[config.mk]
export PLATFORM = ihp-sg13g2
export DESIGN_NAME = spi_slave_regs_flat
export DESIGN_NICKNAME = d
export VERILOG_FILES = /design/src/rtl/spi_regs_pkg.sv /design/src/rtl/spi_slave_regs_if.sv /design/src/rtl/spi_slave_regs_sync_edge.sv /design/src/rtl/spi_slave_regs.sv /design/src/flat_wrapper.sv
export SDC_FILE = /design/constraint.sdc
export NUM_CORES = 1
export LEC_CHECK = 0
export CAP_MARGIN = 15
export CORE_MARGIN = 17
export CORE_UTILIZATION = 33
export CTS_BUF_LIST = sg13g2_buf_2 sg13g2_buf_4 sg13g2_buf_8
export DETAILED_ROUTE_END_ITERATION = 10
export DONT_BUFFER_PORTS = 1
export GPL_TIMING_DRIVEN = 0
export PLACE_DENSITY_LB_ADDON = 0.3
export SLEW_MARGIN = 20
export SYNTH_ARGS = -nofsm -noshare
export SYNTH_HDL_FRONTEND = slang
export SYNTH_SLANG_ARGS = --single-unit
[constraint.sdc]
create_clock -name i_Clock -period 1.4 [get_ports i_Clock]
set_input_delay 0.21 -clock i_Clock [delete_from_list [all_inputs] [get_ports i_Clock]]
set_output_delay 0.21 -clock i_Clock [all_outputs]
set_load 0.02 [all_outputs]
[src/rtl/spi_regs_pkg.sv]
// Shared constants and types for the SPI target register file.
package spi_regs_pkg;

  typedef enum logic [1:0] {
    IDLE = 2'd0,
    CMD  = 2'd1,
    DATA = 2'd2,
    DONE = 2'd3
  } state_t;

  localparam logic [6:0] ADDR_CTRL    = 7'h00;
  localparam logic [6:0] ADDR_STATUS  = 7'h01;
  localparam logic [6:0] ADDR_SCRATCH = 7'h02;
  localparam logic [6:0] ADDR_ID      = 7'h03;

  // Command byte bit selecting read (1) or write (0)
  localparam int RW_BIT = 7;

  function automatic logic is_read(input logic [7:0] cmd);
    return cmd[RW_BIT];
  endfunction

endpackage

[src/rtl/spi_slave_regs_if.sv]
// SPI header pins plus the register-side status/control signals.
interface spi_slave_regs_if;
  logic       i_SPI_NCS;
  logic       i_SPI_SCK;
  logic       i_SPI_SI;
  logic       o_SPI_SO;
  logic       o_SPI_SO_OE;
  logic [7:0] i_Status;
  logic [7:0] o_Ctrl;
  logic       o_Wr_Strobe;
  logic       o_Frame_Err;

  modport slave (
    input  i_SPI_NCS, i_SPI_SCK, i_SPI_SI, i_Status,
    output o_SPI_SO, o_SPI_SO_OE, o_Ctrl, o_Wr_Strobe, o_Frame_Err
  );

  modport master (
    output i_SPI_NCS, i_SPI_SCK, i_SPI_SI, i_Status,
    input  o_SPI_SO, o_SPI_SO_OE, o_Ctrl, o_Wr_Strobe, o_Frame_Err
  );
endinterface

[src/rtl/spi_slave_regs_sync_edge.sv]
// Multi-flop synchronizer for an asynchronous pin plus one edge-detect flop.
// Rise/fall are single-cycle pulses derived from the synchronized level.
module sync_edge #(
  parameter int   STAGES  = 2,
  parameter logic RST_VAL = 1'b0
) (
  input  logic i_Clock,
  input  logic i_Rst_L,
  input  logic i_Async,
  output logic o_Sync,
  output logic o_Rise,
  output logic o_Fall
);

  logic [STAGES-1:0] sync_q;
  logic              prev_q;

  // Shift the pin through the synchronizer chain, then remember last level
  always_ff @(posedge i_Clock or negedge i_Rst_L) begin
    if (!i_Rst_L) begin
      sync_q <= {STAGES{RST_VAL}};
      prev_q <= RST_VAL;
    end else begin
      sync_q <= {sync_q[STAGES-2:0], i_Async};
      prev_q <= sync_q[STAGES-1];
    end
  end

  assign o_Sync = sync_q[STAGES-1];
  assign o_Rise = sync_q[STAGES-1] & ~prev_q;
  assign o_Fall = ~sync_q[STAGES-1] & prev_q;

endmodule

[src/rtl/spi_slave_regs.sv]
// SPI mode-0 target giving an external initiator access to CTRL, STATUS,
// SCRATCH and ID. All pins are oversampled in the system clock domain.
module spi_slave_regs
  import spi_regs_pkg::*;
#(
  parameter int         SYNC_STAGES = 2,
  parameter logic [7:0] ID_VALUE    = 8'hA5,
  parameter logic [7:0] CTRL_RESET  = 8'h00
) (
  input  logic           i_Clock,
  input  logic           i_Rst_L,
  spi_slave_regs_if.slave bus
);

  // Synchronized pin views. NCS syncs reset to 0 so a chip select that is
  // already low out of reset never looks like a falling edge.
  logic ncs_s, ncs_rise, ncs_fall;
  logic sck_rise, sck_fall, sck_lvl_unused;
  logic si_s, si_rise_unused, si_fall_unused;

  sync_edge #(.STAGES(SYNC_STAGES), .RST_VAL(1'b0)) u_ncs (
    .i_Clock(i_Clock), .i_Rst_L(i_Rst_L), .i_Async(bus.i_SPI_NCS),
    .o_Sync(ncs_s), .o_Rise(ncs_rise), .o_Fall(ncs_fall)
  );

  sync_edge #(.STAGES(SYNC_STAGES), .RST_VAL(1'b0)) u_sck (
    .i_Clock(i_Clock), .i_Rst_L(i_Rst_L), .i_Async(bus.i_SPI_SCK),
    .o_Sync(sck_lvl_unused), .o_Rise(sck_rise), .o_Fall(sck_fall)
  );

  // Same depth as SCK so the sampled SI bit lines up with the detected rise
  sync_edge #(.STAGES(SYNC_STAGES), .RST_VAL(1'b0)) u_si (
    .i_Clock(i_Clock), .i_Rst_L(i_Rst_L), .i_Async(bus.i_SPI_SI),
    .o_Sync(si_s), .o_Rise(si_rise_unused), .o_Fall(si_fall_unused)
  );

  state_t     state_q, state_n;
  logic [3:0] cnt_q, cnt_n;      // SCK rises seen in this frame
  logic [6:0] shf_q, shf_n;      // incoming bits; full byte = {shf_q, si_s}
  logic [7:0] cmd_q, cmd_n;
  logic [6:0] rd_q, rd_n;        // remaining read bits after the one on SO
  logic       so_q, so_n;
  logic       stb_q, stb_n;
  logic       err_q, err_n;
  logic [7:0] ctrl_q, ctrl_n;
  logic [7:0] scr_q, scr_n;
  logic       armed_q, armed_n;  // NCS has been seen high since reset

  logic [7:0] in_byte;
  logic [7:0] rd_byte;

  assign in_byte = {shf_q, si_s};

  // Read data for the address in the byte completing on this rise
  always_comb begin
    rd_byte = 8'h00;
    case (in_byte[6:0])
      ADDR_CTRL:    rd_byte = ctrl_q;
      ADDR_STATUS:  rd_byte = bus.i_Status;
      ADDR_SCRATCH: rd_byte = scr_q;
      ADDR_ID:      rd_byte = ID_VALUE;
      default:      rd_byte = 8'h00;
    endcase
  end

  // Register all frame state, outputs and the register file
  always_ff @(posedge i_Clock or negedge i_Rst_L) begin
    if (!i_Rst_L) begin
      state_q <= IDLE;
      cnt_q   <= '0;
      shf_q   <= '0;
      cmd_q   <= '0;
      rd_q    <= '0;
      so_q    <= 1'b0;
      stb_q   <= 1'b0;
      err_q   <= 1'b0;
      ctrl_q  <= CTRL_RESET;
      scr_q   <= 8'h00;
      armed_q <= 1'b0;
    end else begin
      state_q <= state_n;
      cnt_q   <= cnt_n;
      shf_q   <= shf_n;
      cmd_q   <= cmd_n;
      rd_q    <= rd_n;
      so_q    <= so_n;
      stb_q   <= stb_n;
      err_q   <= err_n;
      ctrl_q  <= ctrl_n;
      scr_q   <= scr_n;
      armed_q <= armed_n;
    end
  end

  // Frame sequencing: command byte, data byte, then ignore until deselect
  always_comb begin
    state_n = state_q;
    cnt_n   = cnt_q;
    shf_n   = shf_q;
    cmd_n   = cmd_q;
    rd_n    = rd_q;
    so_n    = so_q;
    stb_n   = 1'b0;
    err_n   = 1'b0;
    ctrl_n  = ctrl_q;
    scr_n   = scr_q;
    armed_n = armed_q | ncs_s;

    if (ncs_rise) begin
      // Deselect aborts anything in flight; only a partial frame is an error
      state_n = IDLE;
      cnt_n   = '0;
      shf_n   = '0;
      cmd_n   = '0;
      rd_n    = '0;
      so_n    = 1'b0;
      err_n   = ((state_q == CMD) && (cnt_q != 4'd0)) || (state_q == DATA);
    end else begin
      case (state_q)
        IDLE: begin
          if (ncs_fall && armed_q) begin
            state_n = CMD;
            cnt_n   = '0;
            shf_n   = '0;
            so_n    = 1'b0;
          end
        end

        CMD: begin
          if (sck_rise) begin
            cnt_n = cnt_q + 4'd1;
            shf_n = {shf_q[5:0], si_s};
            if (cnt_q == 4'd7) begin
              cmd_n   = in_byte;
              shf_n   = '0;
              state_n = DATA;
              if (is_read(in_byte)) begin
                rd_n = rd_byte[6:0];
                so_n = rd_byte[7];
              end
            end
          end
        end

        DATA: begin
          if (sck_rise) begin
            cnt_n = cnt_q + 4'd1;
            shf_n = {shf_q[5:0], si_s};
            if (cnt_q == 4'd15) begin
              state_n = DONE;
              so_n    = 1'b0;
              rd_n    = '0;
              if (!is_read(cmd_q)) begin
                case (cmd_q[6:0])
                  ADDR_CTRL: begin
                    ctrl_n = in_byte;
                    stb_n  = 1'b1;
                  end
                  ADDR_SCRATCH: begin
                    scr_n = in_byte;
                    stb_n = 1'b1;
                  end
                  default: ;
                endcase
              end
            end
          end else if (sck_fall && is_read(cmd_q) && (cnt_q != 4'd8)) begin
            // The fall right after the command byte keeps bit7 on SO
            so_n = rd_q[6];
            rd_n = {rd_q[5:0], 1'b0};
          end
        end

        DONE: ;

        default: state_n = IDLE;
      endcase
    end
  end

  assign bus.o_SPI_SO    = so_q;
  assign bus.o_SPI_SO_OE = ~ncs_s & armed_q;
  assign bus.o_Ctrl      = ctrl_q;
  assign bus.o_Wr_Strobe = stb_q;
  assign bus.o_Frame_Err = err_q;

endmodule

[src/flat_wrapper.sv]
// flat-port wrapper written by rule: the top's interface ports become plain ports
module spi_slave_regs_flat import spi_regs_pkg::*;
#(
  parameter int         SYNC_STAGES = 2,
  parameter logic [7:0] ID_VALUE    = 8'hA5,
  parameter logic [7:0] CTRL_RESET  = 8'h00
)
  (i_Clock, i_Rst_L, bus_i_SPI_NCS, bus_i_SPI_SCK, bus_i_SPI_SI, bus_i_Status, bus_o_SPI_SO, bus_o_SPI_SO_OE, bus_o_Ctrl, bus_o_Wr_Strobe, bus_o_Frame_Err);
  spi_slave_regs_if bus_i ();
  input  logic i_Clock;
  input  logic i_Rst_L;
  input wire logic [$bits(bus_i.i_SPI_NCS)-1:0] bus_i_SPI_NCS;
  input wire logic [$bits(bus_i.i_SPI_SCK)-1:0] bus_i_SPI_SCK;
  input wire logic [$bits(bus_i.i_SPI_SI)-1:0] bus_i_SPI_SI;
  input wire logic [$bits(bus_i.i_Status)-1:0] bus_i_Status;
  output wire logic [$bits(bus_i.o_SPI_SO)-1:0] bus_o_SPI_SO;
  output wire logic [$bits(bus_i.o_SPI_SO_OE)-1:0] bus_o_SPI_SO_OE;
  output wire logic [$bits(bus_i.o_Ctrl)-1:0] bus_o_Ctrl;
  output wire logic [$bits(bus_i.o_Wr_Strobe)-1:0] bus_o_Wr_Strobe;
  output wire logic [$bits(bus_i.o_Frame_Err)-1:0] bus_o_Frame_Err;
  assign bus_i.i_SPI_NCS = bus_i_SPI_NCS;
  assign bus_i.i_SPI_SCK = bus_i_SPI_SCK;
  assign bus_i.i_SPI_SI = bus_i_SPI_SI;
  assign bus_i.i_Status = bus_i_Status;
  assign bus_o_SPI_SO = bus_i.o_SPI_SO;
  assign bus_o_SPI_SO_OE = bus_i.o_SPI_SO_OE;
  assign bus_o_Ctrl = bus_i.o_Ctrl;
  assign bus_o_Wr_Strobe = bus_i.o_Wr_Strobe;
  assign bus_o_Frame_Err = bus_i.o_Frame_Err;
  spi_slave_regs #(.SYNC_STAGES(SYNC_STAGES), .ID_VALUE(ID_VALUE), .CTRL_RESET(CTRL_RESET)) u_core (.i_Clock(i_Clock), .i_Rst_L(i_Rst_L), .bus(bus_i));
endmodule
==> run summary <==
WL final = 7.82 mm
Flops & latches, synth = 56
Post-Syn Area = 4760 um2
Register area share after synthesis = 57.6%
First-pass GRT wire length = 12.5 mm
Slew @ Worst Pin = 0.297 ns
IO Pins = 25
Skew-Pair Late Insertion Delay = 0.23 ns
DRT Pass-1 Iters = 4
DRC = 0
N_taps = 0
Vias in the first global route = 1,902
Max-fanout violation count = 0
Deepest clock path buffer count = 2
Fin crit share = 93.8%
Crit path time final = 1.31 ns
Initial Utilization = 34.0%
Primary FF master, synth = dfrbpq_1
Root buf cell = buf_4
Peak VDD IR = 0.00531 V
DP Wirelength = 5.46 mm
# nets final = 290
Initial antenna violation count = 0
CTS sink cnt = 56
Fin util = 36.9%
TritonCTS clock tree = built
Area Overhead vs Synth = 8.53%
CTS H-tree depth = 3
Count of cell types in the netlist = 32
Ranking of synthesized cells by area = dfrbpq_1, mux2_1, nand2_1, o21ai_1, a21oi_1
Syn_nets = 254
Clock slew at reported path FFs = 0.05 ns
Die Wd = 154 um
Max cap viols = 0
Synth top area share = 57.6%
Layout Skew = 0.00464 ns
# diodes = 0
Final ANT Viol Nets = 0
Hold Slack = 0.0744 ns
Largest net degree at the start of global routing = 57
Die H = 154 um
Max Freq = 0.761 GHz
Routability congestion estimate = 0.444
CP Capture Type = flip-flop
Initial detailed-routing violation count = 141
Total track usage = 4.63%
Die area = 23,800 um2
Critical path class = flip-flop to flip-flop
Crit path required time = 1.52 ns
Crit start category = flip-flop
Largest fanout on the critical path = 8
HP Class = input port to asynchronous set/reset pin
Final setup vio count = 0
Final std cells w/o fill = 275
Share of cells above drive strength 1 = 12.4%
Status = complete, no violations
Synth area leader = dfrbpq_1
Total CTS buffers = 9
Site row count = 31
Avg WL per Cell = 28.4 um
Leak = 574 nW
Max_slew headroom = 88.1%
PwrDens = 607 nW/um2
Final Hold Vio Count = 0
Critical Path AT = 1.43 ns
Via count = 1,864
Synth warnings = 1
Syn avg cell area = 19.8 um2
Final Slew Violations = 0
CORE AREA = 14,000 um2
Port bufs = 0
Routed vias/inst = 6.78
Synth Instances = 241
Grt total ovfl = 0
Placed insts = 248
[where the power goes]
| group | switching (mW) | internal (mW) | total, mW |
|---|---|---|---|
| Sequential | 0.0395 | 2.26 | 2.30 |
| Combinational | 0.121 | 0.144 | 0.265 |
| Clock | 0.334 | 0.238 | 0.572 |
| Total | 0.494 | 2.64 | 3.14 |
[cell usage in the layout, fill, tap and decap left out, types with 3 or more instances in the layout]
master         instances
dfrbpq_1              55
nand2_1               29
mux2_1                29
buf_1                 23
o21ai_1               18
a21oi_1               17
and2_1                11
buf_4                 11
a22oi_1                8
a21o_1                 7
nand2b_1               6
inv_1                  6
nor2b_1                5
nor2b_2                5
nor2_1                 5
buf_8                  4
nor3_1                 4
buf_2                  4
nand3_1                3
nor3_2                 3
dlygate4sd3_1          3
[per-layer routing]
layer   share of wire (%)  vias to the layer above  global-route usage [%]  wire, um
Metal3                 42                       31                    6.90      3290
Metal1                  -                      962                       -         -
Metal4                1.9                        0                  0.0578       152
Metal2                 56                      871                    12.2      4380
Metal5                  0                        -                       0         0
[cells in the mapped netlist (2+ instances only)]
| cell type | n |
|---|---|
| nand3b_1 | 2 |
| buf_1 | 6 |
| nand2b_1 | 6 |
| nor2_1 | 5 |
| nand2_1 | 29 |
| and2_1 | 11 |
| nor2b_2 | 2 |
| nor4_1 | 2 |
| a221oi_1 | 2 |
| nor2b_1 | 8 |
| dfrbpq_1 | 56 |
| a21o_1 | 7 |
| nand3_1 | 3 |
| mux2_1 | 29 |
| a22oi_1 | 8 |
| nand2b_2 | 2 |
| nor3_1 | 6 |
| buf_8 | 3 |
| or2_1 | 2 |
| inv_1 | 6 |
| nand4_1 | 2 |
| o21ai_1 | 18 |
| a21oi_1 | 17 |
[cell type report]
class                           count  area (um2)
Timing Repair Buffer               26         252
Sequential cell                    56        2750
Clock buffer                        9         131
Fill cell                         891        8840
Buffer                             10         123
Inverter                            6        32.7
Multi-Input combinational cell    168        1890
[registers in the layout, indices dropped and copies added (netlist names), 2 cells and up]
name and count:
u_core.bus.o_Ctrl 8, u_core.cmd_q 8, u_core.scr_q 8, u_core.rd_q 7, u_core.shf_q 7, u_core.cnt_q 4, u_core.state_q 2, u_core.u_ncs.sync_q 2
u_core.u_sck.sync_q 2, u_core.u_si.sync_q 2
[worst max-delay path, stage by stage, from the launching register on]
cell	delay [ns]
dfrbpq_1	0.18
buf_1	0.16
buf_2	0.13
buf_1	0.19
mux2_1	0.21
o21ai_1	0.11
o21ai_1	0.09
mux2_1	0.13
[timing repair]
item	4_1_cts	5_1_grt
cloned	0	0
setup endpoints to repair	38	39
hold buffers	3	0
setup buffers	9	7
pin swaps	3	4
gates resized for setup	5	11
endpoints found under the hold margin	3	0
[worst paths after layout]
check                                        from                      to  slack [ns]  cells past startpoint
max                         u_core.u_si.sync_q[1]          u_core.rd_q[5]        0.09                      7
min                                       i_Rst_L          u_core.rd_q[4]        0.07                      0
max reg2reg                 u_core.u_si.sync_q[1]          u_core.rd_q[5]        0.09                      7
min reg2reg                u_core.u_sck.sync_q[0]  u_core.u_sck.sync_q[1]        0.20                      0
max in group asynchronous                 i_Rst_L     u_core.u_ncs.prev_q        1.28                      0
min in group i_Clock       u_core.u_sck.sync_q[0]  u_core.u_sck.sync_q[1]        0.20                      0
[through the flow]
stage	instance area, um2	setup WS (ns)	setup TNS [ns]	power [mW]
4_1_cts	5080	0.0114	0	3.14
5_1_grt	5170	-0.00365	-0.0107	3.24
3_5_place_dp	4810	-0.124	-1.85	2.58
6_report	5170	0.0867	0	3.14
2_1_floorplan	4760	0.197	0	2.52
3_3_place_gp	4760	0.0314	0	2.57
[logic make-up after synthesis]
group                  after synthesis  share of synthesized area (%)
AND/OR/NAND/NOR                     87                           16.8
AO/OA/AOI/OAI                       52                           11.0
buffers and inverters               17                           3.58
multiplexers                        29                           11.0
flip-flops                          56                           57.6
Note: power is estimated with default switching activity, not from simulation.
